File: src/rtl/ttt_pkg.sv
// rtl/ttt_pkg.sv - shared types, win-line masks and board helpers for the tic-tac-toe controller
package ttt_pkg;

  typedef logic [8:0] board_t;

  localparam int N_LINES = 8;

  localparam board_t WIN_LINES [N_LINES] = '{
    9'h007, 9'h038, 9'h1C0,
    9'h049, 9'h092, 9'h124,
    9'h111, 9'h054
  };

  typedef enum logic [2:0] {
    ST_IDLE,
    ST_P_WAIT,
    ST_C_EVAL,
    ST_O_CHECK,
    ST_DONE
  } state_t;

  function automatic logic is_onehot(input board_t v);
    return (v != '0) && ((v & (v - 9'd1)) == '0);
  endfunction

  function automatic logic has_line(input board_t b);
    logic hit;
    hit = 1'b0;
    for (int i = 0; i < N_LINES; i++) begin
      if ((b & WIN_LINES[i]) == WIN_LINES[i]) hit = 1'b1;
    end
    return hit;
  endfunction

endpackage

File: src/rtl/ttt_line_detect.sv
// rtl/ttt_line_detect.sv - combinational check that one side's cells cover any win line
module ttt_line_detect
  import ttt_pkg::*;
(
  input  board_t i_board,
  output logic   o_won
);

  assign o_won = has_line(i_board);

endmodule

File: src/rtl/ttt_board_ctrl.sv
// rtl/ttt_board_ctrl.sv - registered board, turn sequencing, move commit and result detection
module ttt_board_ctrl
  import ttt_pkg::*;
(
  input  logic       clock,
  input  logic       reset_n,
  input  logic       new_game,
  input  logic       comp_first,
  input  logic       player_valid,
  input  logic [8:0] player_move,
  input  logic [8:0] comp_move,
  output logic [8:0] xs,
  output logic [8:0] os,
  output logic       player_turn,
  output logic       win_x,
  output logic       win_o,
  output logic       draw,
  output logic       illegal,
  output logic       comp_fault,
  output logic [3:0] move_count
);

  state_t     r_state, w_state;
  board_t     r_xs, w_xs;
  board_t     r_os, w_os;
  logic [3:0] r_cnt, w_cnt;
  logic       r_wx, w_wx;
  logic       r_wo, w_wo;
  logic       r_dr, w_dr;
  logic       r_ill, w_ill;
  logic       r_ft, w_ft;
  logic       r_pt, w_pt;

  board_t     w_occ;
  logic       w_x_won;
  logic       w_o_won;

  assign w_occ = r_xs | r_os;

  ttt_line_detect u_det_x (.i_board(r_xs), .o_won(w_x_won));
  ttt_line_detect u_det_o (.i_board(r_os), .o_won(w_o_won));

  always_ff @(posedge clock or negedge reset_n) begin
    if (!reset_n) begin
      r_state <= ST_IDLE;
      r_xs    <= '0;
      r_os    <= '0;
      r_cnt   <= '0;
      r_wx    <= 1'b0;
      r_wo    <= 1'b0;
      r_dr    <= 1'b0;
      r_ill   <= 1'b0;
      r_ft    <= 1'b0;
      r_pt    <= 1'b0;
    end else begin
      r_state <= w_state;
      r_xs    <= w_xs;
      r_os    <= w_os;
      r_cnt   <= w_cnt;
      r_wx    <= w_wx;
      r_wo    <= w_wo;
      r_dr    <= w_dr;
      r_ill   <= w_ill;
      r_ft    <= w_ft;
      r_pt    <= w_pt;
    end
  end

  always_comb begin
    w_state = r_state;
    w_xs    = r_xs;
    w_os    = r_os;
    w_cnt   = r_cnt;
    w_wx    = r_wx;
    w_wo    = r_wo;
    w_dr    = r_dr;
    w_ft    = r_ft;
    w_ill   = 1'b0;

    if (new_game) begin
      w_xs    = '0;
      w_os    = '0;
      w_cnt   = '0;
      w_wx    = 1'b0;
      w_wo    = 1'b0;
      w_dr    = 1'b0;
      w_ft    = 1'b0;
      w_state = comp_first ? ST_C_EVAL : ST_P_WAIT;
    end else begin
      case (r_state)
        ST_P_WAIT: begin
          if (player_valid) begin
            if (is_onehot(player_move) && ((player_move & w_occ) == '0)) begin
              w_xs    = r_xs | player_move;
              w_cnt   = r_cnt + 4'd1;
              w_state = ST_C_EVAL;
            end else begin
              w_ill = 1'b1;
            end
          end
        end
        // X win and full board take precedence over whatever the selector offers
        ST_C_EVAL: begin
          if (w_x_won) begin
            w_wx    = 1'b1;
            w_state = ST_DONE;
          end else if (r_cnt == 4'd9) begin
            w_dr    = 1'b1;
            w_state = ST_DONE;
          end else if (is_onehot(comp_move) && ((comp_move & w_occ) == '0)) begin
            w_os    = r_os | comp_move;
            w_cnt   = r_cnt + 4'd1;
            w_state = ST_O_CHECK;
          end else begin
            w_ft    = 1'b1;
            w_state = ST_DONE;
          end
        end
        ST_O_CHECK: begin
          if (w_o_won) begin
            w_wo    = 1'b1;
            w_state = ST_DONE;
          end else if (r_cnt == 4'd9) begin
            w_dr    = 1'b1;
            w_state = ST_DONE;
          end else begin
            w_state = ST_P_WAIT;
          end
        end
        default: begin
        end
      endcase
    end

    w_pt = (w_state == ST_P_WAIT);
  end

  assign xs          = r_xs;
  assign os          = r_os;
  assign move_count  = r_cnt;
  assign win_x       = r_wx;
  assign win_o       = r_wo;
  assign draw        = r_dr;
  assign illegal     = r_ill;
  assign comp_fault  = r_ft;
  assign player_turn = r_pt;

endmodule

File: config.mk
export PLATFORM = asap7
export DESIGN_NAME = ttt_board_ctrl
export DESIGN_NICKNAME = d
export VERILOG_FILES = /design/src/rtl/ttt_pkg.sv /design/src/rtl/ttt_line_detect.sv /design/src/rtl/ttt_board_ctrl.sv
export SDC_FILE = /design/constraint.sdc
export NUM_CORES = 1
export LEC_CHECK = 0
export BUFFER_PORTS_ARGS = -buffer_cell BUFx2_ASAP7_75t_R
export CAP_MARGIN = 20
export CELL_PAD_IN_SITES_DETAIL_PLACEMENT = 0
export CELL_PAD_IN_SITES_GLOBAL_PLACEMENT = 1
export CORE_MARGIN = 1.2
export CORE_UTILIZATION = 45
export CORNER = BC
export CTS_BUF_LIST = BUFx4_ASAP7_75t_R BUFx8_ASAP7_75t_R
export DETAILED_ROUTE_END_ITERATION = 12
export PLACE_DENSITY = 0.87
export SLEW_MARGIN = 40
export SYNTH_ARGS = -nofsm -noshare
export SYNTH_HDL_FRONTEND = slang
export SYNTH_SLANG_ARGS = --single-unit
File: constraint.sdc
# times in ps, capacitances in fF
create_clock -name clock -period 357 [get_ports clock]
set_clock_uncertainty 10 [all_clocks]
set_input_delay 35.7 -clock clock [delete_from_list [all_inputs] [get_ports clock]]
set_output_delay 35.7 -clock clock [all_outputs]
set_load 0.5 [all_outputs]
### After elaboration in Yosys (flattened, before gate mapping)

Index checks and enable logic that the tools add are counted.

| operators by class | value |
|---|---|
| $add $sub $neg | 3 |
| eq/ne operators | 30 |
| bitwise gates (word level) | 7 |
| multiplexer cells | 62 |
| reductions and logical operators | 27 |

Operators by type and width:

| kind | count |
|---|---|
| 9-bit 2-to-1 mux | 9 |
| 3-bit equality test (second input constant) | 16 |
| 9-bit bitwise AND | 4 |
| 9-bit logical NOT | 4 |
| 1-bit 2-to-1 mux | 35 |
| 9-bit bitwise OR | 3 |
| 3-bit 2-to-1 mux | 8 |
| 4-bit 2-to-1 mux | 6 |
| 3-bit != test (second input constant) | 6 |
| 9-bit nonzero test | 2 |
| 9-bit by 1-bit subtractor with 9-bit output (second input constant) | 2 |
| 2-bit nonzero test | 8 |
| 3-bit case mux with 3 select lines | 1 |
| 4-bit case mux with 2 select lines | 1 |
| 4-bit AND reduction | 2 |
| 3-bit by 1-bit equality test with 1-bit output (second input constant) | 2 |
| 3-bit by 2-bit equality test with 1-bit output (second input constant) | 2 |
| 2-bit != test (second input constant) | 3 |
| 3-bit AND reduction | 2 |
| 6-bit AND reduction | 1 |
| 3-bit nonzero test | 2 |
| 4-bit by 1-bit adder with 4-bit output (second input constant) | 1 |
| 4-bit equality test (second input constant) | 1 |
| 1-bit logical AND | 4 |
| other kinds (3) | 4 |

| storage, ports and cells | value |
|---|---|
| output and inout bits | 28 |
| flip-flop bits (word level) | 31 |
| word-level logic and storage cells | 139 |
| input port bits | 23 |

### Depth between registers and ports, before layout

Gate-level depths: netlist of the first run.

| depth | value |
|---|---|
| depth after elaboration | 13 |
| mapped depth | 9 |
| depth with buffers taken out | 7 |

### By module

A second synthesis of the first run with hierarchy kept.

| unflattened totals | value |
|---|---|
| cell total of the unflattened synthesis | 223 |
| area, all modules | 29.510 µm² |

By module, submodules not included:

| module | area an instance (µm²) | cells an instance | seq. area each (µm²) | instances |
|---|---|---|---|---|
| ttt_board_ctrl | 27.877 | 211 | 11.751 | 1 |
| ttt_line_detect | 0.816 | 6 | 0.000 | 2 |

### Worst setup path after synthesis of the first run

Ideal clock, no wire load.

| timing | value |
|---|---|
| path kind | in2reg |
| start point | input port player_move[4] |
| end point | register r_cnt[0] (netlist: move_count[0]) |
| buffers on the path | 2 |
| stages on the path | 9 |
| data arrival time | 219.2 ps |
| data required time | 332.4 ps |
| setup time | 14.6 ps |
| path slack | 113.3 ps |
| cells stage by stage | OR5x1 > BUFx3 > OR5x1 > NAND2x1 > AND5x2 > BUFx6f > AOI21x1 > XNOR2x2 > AND2x4 |

| between the ends | value |
|---|---|
| cells in the longest elaborated chain, start to end | 7 |
| elaborated cells between the ends (all ways) | 10 |
| those cells by class | 1 x add/sub; 1 x eq/ne; 2 x bitwise; 6 x reduce/logical |

RTL lines:

| element | line | source |
|---|---|---|
| start, declared | ttt_board_ctrl.sv:10 | `input logic [8:0] player_move,` |
| 9-bit by 1-bit subtractor with 9-bit output | ttt_pkg.sv:23 | `return (v != '0) && ((v & (v - 9'd1)) == '0);` |
| 9-bit bitwise AND | ttt_pkg.sv:23 |  |
| 9-bit logical NOT | ttt_pkg.sv:23 |  |
| 1-bit logical AND | ttt_pkg.sv:23 |  |
| 1-bit logical AND * | ttt_board_ctrl.sv:93 | `if (is_onehot(player_move) && ((player_move & w_occ) == '0)) begin` |
| 3-bit != test (no source line) * | -- |  |
| 6-bit AND reduction (no source line) * | -- |  |
| end signal, assigned | ttt_board_ctrl.sv:59 | `r_cnt <= w_cnt;` |
| end, declared | ttt_board_ctrl.sv:26 | `logic [3:0] r_cnt, w_cnt;` |

Mark *: on every way between the ends. The rest lies on a longest branch, timed or not.
A chain may end at the register's enable or synchronous reset.

### Worst setup path after layout of the first run

| timing | value |
|---|---|
| start point | register r_xs[8] (netlist: xs[8]) |
| end point | register r_cnt[3] (netlist: move_count[3]) |

| between the ends | value |
|---|---|
| cells in the longest elaborated chain, start to end | 9 |
| elaborated cells between the ends (all ways) | 20 |
| those cells by class | 6 x eq/ne; 6 x mux; 3 x bitwise; 5 x reduce/logical |

RTL lines:

| element | line | source |
|---|---|---|
| start, declared | ttt_board_ctrl.sv:24 | `board_t r_xs, w_xs;` |
| start signal, assigned | ttt_board_ctrl.sv:57 | `r_xs <= w_xs;` |
| 3-bit equality test | ttt_pkg.sv:30 | `if ((b & WIN_LINES[i]) == WIN_LINES[i]) hit = 1'b1;` |
| 1-bit 2-to-1 mux (6 in series) | ttt_pkg.sv:30 |  |
| 3-bit != test (no source line) | -- |  |
| 6-bit AND reduction (no source line) * | -- |  |

Marks and branches as above.

==> impl_metrics.tcl, run 1 <==
set metrics [dict create \
    crit_path_start_kind "register" \
    slowest_delay_ps 59 \
    clock_latency_ps 41 \
    grt_pass1_wl_microns 1090 \
    clock-sinks 31 \
    regToRegSetupSlack_ps 106 \
    fp.coreArea_sq_um 63.8 \
    ys_types 36 \
    cts.root.buffer_cell "BUFx4" \
    cp_data_required_time_ps 375 \
    ys_warn_count 1 \
    worst_ep_arrival_time_ps 269 \
    grt_pass1_vias 2238 \
    ys.flop_type "DFFASRHQNx1" \
    via_per_inst 6.49 \
    slew_viol_final 0 \
    dp_hpwl_microns 529 \
    worstSetupPathType "register to register" \
    p_leak_nw 19.2 \
    power_mw 0.220 \
    synth_comb_area_leader "simple AND/OR/NAND/NOR gates" \
    cp_max_fo 11 \
    endpoint_kind "register" \
    initial_core_util_pct 47.4 \
    clkTransAtPathRegs_ps 15 \
    synth_top_cell_area_share_pct 38.9 \
    num_vias 2400 \
    totalWireLength_microns 675 \
    fp.dieW_microns 10.6 \
    clock_path_buffers 2 \
    cp_num_buf_inv 1 \
    core.rowCount 29 \
    grt_max_degree 32 \
    postSynthCellCount 228 \
    cts_made_buffers 5 \
    ys_ff_latch 31 \
    diodes 0 \
    nNetsFinal 334 \
    gp_congestion 0.560 \
    synth_most_common_cell "INVx1" \
    synth-xor-area-share_pct 0.530 \
    status "completed" \
    path_depth 7 \
    yosysTopAreaCell "DFFASRHQNx1" \
    synth.cell_area_sq_um 30.2 \
    async_reset_ff_share_pct 100 \
    slew_headroom_pct 54.3 \
    final.setup.tns_ps 0 \
    synth_adder_area_share_pct 0.434 \
    setup_viol 0 \
    worst_path_max_delay_cell "DFFASRHQNx1" \
    synth_commonest_cells "INVx1, DFFASRHQNx1, AND2x2, AO21x1, NAND2x1" \
    drc 0 \
    rsz0062_at_grt "no" \
    r2r.worst_path.cells 7 \
    worstMarginPinSlew_ps 146 \
    die-area_sq_um 112 \
    yosysSeqAreaShare_pct 38.9 \
    ctsHtreeMaxLevel 2 \
    io_pins 51 \
    fmax_ghz 3.99 \
    port_buffers 50 \
    crit_family "simple AND/OR/NAND/NOR gates" \
    crit_chain "INVx1 > OR5x1 > NAND2x1 > AND5x2 > AO21x1 > AND4x1 > OR2x2" \
    synth-compound-area-share_pct 26.0 \
    area_growth_pct 23.3 \
    ant_nets 0 \
    drive_gt1_share_pct 37.5 \
    finalHoldViolCount 0 \
    maxCapViolCount 0 \
    tritoncts "done" \
    synthSimpleGateAreaFrac_pct 26.6 \
    post-route-period-util_pct 70.2 \
    die_h_microns 10.6 \
    ir_worst_vdd_v 0.00198 \
    worstHoldPathType "primary input to async pin" \
    power_density_mw_per_mm2 5910 \
    grt_use_total_pct 7.57 \
    first_pass_iters 4 \
    grt_overflow 0 \
    wl_per_cell_microns 1.82 \
    yosys-top-cells-area "DFFASRHQNx1, AND2x2, AO21x1" \
    syn_area_per_cell_sq_um 0.133 \
    layout_min_cycle_time_ps 251 \
    drt_iter0_drc 53 \
]
kinds of logic after synthesis:
logic type	after synthesis
adder cells (fa/ha/maj)	1
AND/OR/NAND/NOR	83
flip-flops	31
other	1
buffers and inverters	45
AO/OA/AOI/OAI	66
XOR/XNOR	1
repair_timing:
action                                 CTS  global route
gates resized for setup                  0             0
endpoints found under the hold margin    3             2
setup buffers                            0             0
hold buffers                             2             1
layout make-up:
class                           count  area (sq um)
Tap cell                           58          1.69
Multi-Input combinational cell    151          16.2
Inverter                           38          1.66
Sequential cell                    31          11.8
Tie cell                           31          1.36
Timing Repair Buffer               53          3.86
Clock inverter                      1        0.0583
Clock buffer                        7         0.714
Fill cell                         405          26.6
stage by stage:
| stage | setup WS, ps | utilization (%) | instances | area (sq um) | hold WS, ps |
|---|---|---|---|---|---|
| 6_report | 106 | 58.4 | 370 | 37.3 | 7.85 |
| 5_1_grt | 99.8 | 58.4 | 370 | 37.3 | 10.1 |
| 4_1_cts | 108 | 58.3 | 369 | 37.2 | 2.13 |
| 3_5_place_dp | 74.5 | 56.8 | 359 | 36.3 | 30.3 |
| 3_3_place_gp | 76.0 | 56.8 | 359 | 36.3 | 29.3 |
| 2_1_floorplan | 113 | - | 258 | 31.6 | 8.80 |
layer usage:
metal / vias to the layer above / wire length [microns] / GRT usage, % / part of all wire (%)
M7: - / 0 / 0 / 0
M6: 0 / 0 / 0 / 0
M5: 0 / 27 / 2.28 / 4.0
M4: 29 / 80 / 3.46 / 12
M3: 157 / 317 / 14.4 / 47
M2: 1290 / 250 / 16.9 / 37
M1: 924 / - / - / -
sequential cells by signal (all words and copies together), names as in the netlist:
register	cells
comp_fault	1
illegal	1
draw	1
os	9
win_x	1
move_count	4
xs	9
r_state	3
player_turn	1
win_o	1
power breakdown:
part,total (mW),internal [mW],switching [mW]
sequential,0.0810,0.0786,0.00245
clock,0.0937,0.0475,0.0461
combinational,0.0458,0.0201,0.0257
worst register-to-register path, stage by stage, from the launching register on:
cell and delay [ps]:
DFFASRHQNx1 59, INVx1 17, OR5x1 35, NAND2x1 11, AND5x2 37, AO21x1 29, AND4x1 25, OR2x2 14
worst paths after layout:
| kind | start | endpoint |
|---|---|---|
| max | xs[8]$_DFFE_PN0P_ | move_count[3]$_DFFE_PN0P_ |
| min | reset_n | win_x$_DFFE_PN0P_ |
| max reg2reg | xs[8]$_DFFE_PN0P_ | move_count[3]$_DFFE_PN0P_ |
| min reg2reg | draw$_DFFE_PN0P_ | draw$_DFFE_PN0P_ |
| max in group asynchronous | reset_n | illegal$_DFF_PN0_ |
| min in group clock | new_game | comp_fault$_DFFE_PN0P_ |
cell usage in the layout, fill, tap and decap left out, drive strengths merged, types with 2 or more instances in the layout:
cell       instances
OR5                3
AND2              25
INV               39
OR3                4
TIEHI             31
AOI21              3
OA21              11
AO22               6
AND4               4
OA31               2
AOI22              2
DFFASRHQN         31
OA22               2
BUF               60
OAI22              8
NAND2             15
NOR3               3
OR2                8
AO221              2
OR4                8
AND3              10
NOR2               2
AO21              24
No activity file was read; power rests on OpenSTA's default activity.
==> inputs of run 2 (changes only) <==
--- a/config.mk
+++ b/config.mk
@@ -10,11 +10,11 @@
 export CELL_PAD_IN_SITES_DETAIL_PLACEMENT = 0
 export CELL_PAD_IN_SITES_GLOBAL_PLACEMENT = 1
 export CORE_MARGIN = 1.2
-export CORE_UTILIZATION = 45
+export CORE_UTILIZATION = 40
 export CORNER = BC
 export CTS_BUF_LIST = BUFx4_ASAP7_75t_R BUFx8_ASAP7_75t_R
 export DETAILED_ROUTE_END_ITERATION = 12
-export PLACE_DENSITY = 0.87
+export PLACE_DENSITY = 0.82
 export SLEW_MARGIN = 40
 export SYNTH_ARGS = -nofsm -noshare
 export SYNTH_HDL_FRONTEND = slang
==> constraint.sdc (replaced) <==
# times in ps, capacitances in fF
create_clock -name clock -period 200 [get_ports clock]
set_clock_uncertainty 10 [all_clocks]
set_input_delay 20 -clock clock [delete_from_list [all_inputs] [get_ports clock]]
set_output_delay 20 -clock clock [all_outputs]
set_load 0.5 [all_outputs]
==> impl_metrics.tcl, run 2 (synthesis gave the netlist of run 1 again) <==
set metrics [dict create \
    hp-start "comp_first" \
    fp.dieW_microns 11.1 \
    nNetsFinal 405 \
    worst_path_max_delay_cell "DFFASRHQNx1" \
    ant_nets 0 \
    area_growth_pct 44.7 \
    cp_max_fo 4 \
    fp.coreArea_sq_um 72.3 \
    cp_data_required_time_ps 218 \
    power_mw 0.413 \
    worst_ep_arrival_time_ps 246 \
    power_density_mw_per_mm2 9440 \
    grt_pass1_wl_microns 1220 \
    clock_path_buffers 2 \
    cp_num_buf_inv 2 \
    fill_cells 435 \
    hold_ws_ps 1.46 \
    finalHoldViolCount 0 \
    worstMarginPinSlew_ps 89.0 \
    drt_iter0_drc 47 \
    dp_hpwl_microns 596 \
    grt_max_degree 27 \
    pwr-share-comb_pct 25.2 \
    io_pins 51 \
    cts.root.buffer_cell "BUFx4" \
    seqPwrFrac_pct 34.9 \
    cpMostUsedCell "BUFx3" \
    p_int_mw 0.277 \
    wl_m4_microns 72 \
    maxCapViolCount 0 \
    p_switching_mw 0.136 \
    worstHoldPathType "primary input to register" \
    cts_made_buffers 5 \
    setup_viol 27 \
    wl_m2_microns 291 \
    core.rowCount 31 \
    endpoint_kind "register" \
    layout_min_cycle_time_ps 228 \
    final.setup.tns_ps -472 \
    die_h_microns 11.1 \
    p_leak_nw 26.7 \
    drive_gt1_share_pct 49.2 \
    clockPowerShare_pct 40.0 \
    grt_use_total_pct 7.76 \
    first_pass_iters 3 \
    via_per_inst 6.14 \
    crit_chain "BUFx3 > OAI22x1 > AOI22x1 > AND4x1 > OA21x2 > BUFx3 > AOI21x1 > XNOR2x2 > AND2x4" \
    grt_overflow 0 \
    clock_latency_ps 41 \
    clkTransAtPathRegs_ps 15 \
    gp_congestion 0.538 \
    clock-sinks 31 \
    wl_m3_microns 371 \
    failed_checks "negative setup slack" \
    drc 0 \
    port_buffers 50 \
    placed_cell_area_sq_um 41.1 \
    top_usage_layer "M2" \
    fmax_ghz 4.39 \
    rsz0062_at_grt "yes" \
    m2_usage_pct 17.1 \
    final_common_cell "BUFx2" \
    die-area_sq_um 123 \
    wl_per_cell_microns 1.71 \
    r2r_start "xs[5]$_DFFE_PN0P_" \
    tritoncts "done" \
    post-route-period-util_pct 114 \
    slew_headroom_pct 72.2 \
    dp.cells 415 \
    layout.cells.non_filler 444 \
    num_vias 2728 \
    totalWireLength_microns 759 \
    ir_worst_vdd_v 0.00260 \
    m3_usage_pct 15.9 \
    slowest_delay_ps 54 \
    final_cell_mix "BUFx2, BUFx3, INVx1" \
    slew_viol_final 0 \
    worst_slack_ps -28.0 \
    swShare_pct 33.0 \
    m4_usage_pct 2.29 \
    status "finished, violations left" \
    crit_path_start_kind "register" \
    grt_pass1_vias 2591 \
    initial_core_util_pct 41.8 \
    ctsHtreeMaxLevel 2 \
    stdcell_area_sq_um 43.8 \
    startpoint "xs[5]$_DFFE_PN0P_" \
    worstSetupPathType "register to register" \
    crit_family "compound AO/OA/AOI/OAI gates" \
    diodes 0 \
]
[run 2: worst min-delay path: stages]
cell and delay [ps]:
BUFx2 10, BUFx2 13, NAND2x1 5, OA31x2 17
[run 2: repair_timing]
item	CTS	global route
endpoints found under the setup margin	28	29
setup buffers	4	3
pin swaps	8	10
hold buffers	15	0
endpoints found under the hold margin	43	0
gates resized for setup	6	0
gates cloned	1	0
[run 2: power by group through the flow]
stage / Sequential (mW) / Clock (mW) / Combinational (mW)
detailed placement: 0.148 / 0 / 0.0967
global route: 0.144 / 0.174 / 0.110
floorplan: 0.148 / 0 / 0.0534
global placement: 0.148 / 0 / 0.0963
CTS: 0.144 / 0.166 / 0.104
finish: 0.144 / 0.165 / 0.104
[run 2: layout make-up]
cell class,count,area [sq um],area share (%)
repair buffers,124,10.2,23.3
multi-input cells,151,16.3,37.1
inverters,38,1.66,3.80
flip-flops and latches,31,11.8,26.8
clock inverters,1,0.0583,0.133
clock buffers,6,0.685,1.57
tie cells,31,1.36,3.10
well taps,62,1.81,4.13
[run 2: routing by layer]
layer | vias up | part of all wire [%]
M6 | 0 | 0
M4 | 28 | 9.5
M5 | 0 | 3.3
M1 | 1065 | -
M7 | - | 0
M3 | 160 | 49
M2 | 1475 | 38
[run 2: path summary, 6_finish.rpt]
path / to / slack [ps] / cells past startpoint
max in group asynchronous: xs[0]$_DFFE_PN0P_ / 131 / 5
hold / removal: r_state[0]$_DFF_PN0_ / 1 / 4
setup reg to reg: move_count[0]$_DFFE_PN0P_ / -28 / 9
hold reg to reg: draw$_DFFE_PN0P_ / 29 / 1
setup / recovery: move_count[0]$_DFFE_PN0P_ / -28 / 9
min in group asynchronous: os[8]$_DFFE_PN0P_ / 11 / 5
[run 2: metrics by stage]
stage	util, %	worst slack (ps)
floorplan	-	-26.5
global placement	56.9	-39.5
detailed placement	56.9	-40.8
CTS	60.3	-27.7
global route	60.5	-35.6
finish	60.5	-28.0
==> inputs of run 3 (changes only) <==
--- a/config.mk
+++ b/config.mk
@@ -15,6 +15,7 @@
 export CTS_BUF_LIST = BUFx4_ASAP7_75t_R BUFx8_ASAP7_75t_R
 export DETAILED_ROUTE_END_ITERATION = 12
 export PLACE_DENSITY = 0.82
+export SKIP_CTS_REPAIR_TIMING = 1
 export SLEW_MARGIN = 40
 export SYNTH_ARGS = -nofsm -noshare
 export SYNTH_HDL_FRONTEND = slang
==> impl_metrics.tcl, run 3 (synthesis gave the netlist of run 1 again) <==
set metrics [dict create \
    status "finished, violations left" \
    failed_checks "negative setup slack" \
    die-area_sq_um 123 \
    drive_gt1_share_pct 49.3 \
    gp_congestion 0.538 \
    ant_nets 0 \
    grt_max_degree 32 \
    grt_use_total_pct 7.37 \
    worstMarginPinSlew_ps 72.6 \
    grt_pass1_vias 2489 \
    rsz0062_at_grt "yes" \
    p_leak_nw 26.9 \
    area_growth_pct 45.1 \
    layout.cells.non_filler 445 \
    p_int_mw 0.278 \
    clock-sinks 31 \
    initial_core_util_pct 41.8 \
    finalHoldViolCount 0 \
    layout_min_cycle_time_ps 231 \
    r2r_start "xs[3]$_DFFE_PN0P_" \
    swShare_pct 32.8 \
    grt_overflow 0 \
    via_per_inst 6.14 \
    worstSetupPathType "register to register" \
    first_pass_iters 2 \
    slew_headroom_pct 77.3 \
    tritoncts "done" \
    nNetsFinal 406 \
    startpoint "xs[3]$_DFFE_PN0P_" \
    worstHoldPathType "primary input to async pin" \
    placed_cell_area_sq_um 41.1 \
    die_h_microns 11.1 \
    fp.coreArea_sq_um 72.3 \
    crit_path_start_kind "register" \
    totalWireLength_microns 759 \
    final_cell_mix "BUFx2, BUFx3, INVx1" \
    ctsHtreeMaxLevel 2 \
    worst_slack_ps -31.1 \
    grt_pass1_wl_microns 1160 \
    maxCapViolCount 0 \
    final.setup.tns_ps -472 \
    ir_worst_vdd_v 0.00264 \
    pwr-share-comb_pct 25.5 \
    endpoint_kind "register" \
    dp_hpwl_microns 596 \
    port_buffers 50 \
    cts_made_buffers 5 \
    post-route-period-util_pct 116 \
    clock_path_buffers 2 \
    core.rowCount 31 \
    stdcell_area_sq_um 43.9 \
    cts.root.buffer_cell "BUFx4" \
    drt_iter0_drc 32 \
    diodes 0 \
    cp_data_required_time_ps 218 \
    cp_max_fo 5 \
    seqPwrFrac_pct 34.8 \
    fp.dieW_microns 11.1 \
    clockPowerShare_pct 39.8 \
    slew_viol_final 0 \
    power_density_mw_per_mm2 9420 \
    fmax_ghz 4.33 \
    final_common_cell "BUFx2" \
    wl_per_cell_microns 1.71 \
    dp.cells 415 \
    p_switching_mw 0.136 \
    worst_ep_arrival_time_ps 249 \
    clkTransAtPathRegs_ps 15 \
    setup_viol 27 \
    num_vias 2734 \
    io_pins 51 \
    clock_latency_ps 41 \
    drc 0 \
]
-- run 3: cell count changes in the layout (fill, tap and decap cells not counted), sizes merged --
cell	before	now
BUF	130	131
-- run 3: power by group through the flow --
stage          Combinational [mW]  Sequential [mW]  Clock (mW)
6_report                    0.105            0.144       0.164
5_1_grt                     0.111            0.144       0.174
4_1_cts                    0.0969            0.144       0.166
3_5_place_dp               0.0967            0.148           0
3_3_place_gp               0.0963            0.148           0
2_1_floorplan              0.0534            0.148           0
-- run 3: path summary, 6_finish.rpt --
path	slack, ps	cells past startpoint	end
setup / recovery	-31	8	move_count[3]$_DFFE_PN0P_
hold / removal	0.8	3	xs[2]$_DFFE_PN0P_
setup reg to reg	-31	8	move_count[3]$_DFFE_PN0P_
hold reg to reg	29	1	draw$_DFFE_PN0P_
max in group asynchronous	128	4	xs[6]$_DFFE_PN0P_
min in group clock	2	4	r_state[0]$_DFF_PN0_
-- run 3: metal layers --
metal / up-vias / wire, microns / global-route usage, %
M7: - / 0 / 0
M6: 0 / 0 / 0
M5: 0 / 25 / 2.34
M4: 28 / 68 / 2.58
M3: 168 / 376 / 15.0
M2: 1471 / 289 / 16.0
M1: 1067 / - / -
-- run 3: area by class of cell --
type | instances | area, sq um
fill | 431 | 28.4
multi-input combinational | 151 | 16.3
sequential | 31 | 11.8
timing repair buffer | 125 | 10.3
tap | 62 | 1.81
inverter | 38 | 1.66
tie | 31 | 1.36
clock buffer | 6 | 0.685
clock inverter | 1 | 0.0583
-- run 3: critical path, stage by stage (launching register included) --
cell and delay [ps]:
DFFASRHQNx1 56, BUFx3 20, OAI22x1 9, AOI22x1 14, AND4x1 26, OA21x2 20
AO21x2 23, AND4x1 23, OR2x2 14
-- run 3: metrics by stage --
| step | utilization (%) | setup slack [ps] | hold WS, ps | total power [mW] |
|---|---|---|---|---|
| CTS | 57.9 | -33.0 | -17.7 | 0.407 |
| finish | 60.7 | -31.1 | 0.810 | 0.414 |
| floorplan | - | -26.5 | -6.90 | 0.201 |
| global placement | 56.9 | -39.5 | 26.6 | 0.244 |
| detailed placement | 56.9 | -40.8 | 26.7 | 0.245 |
| global route | 60.7 | -35.6 | 2.27 | 0.429 |
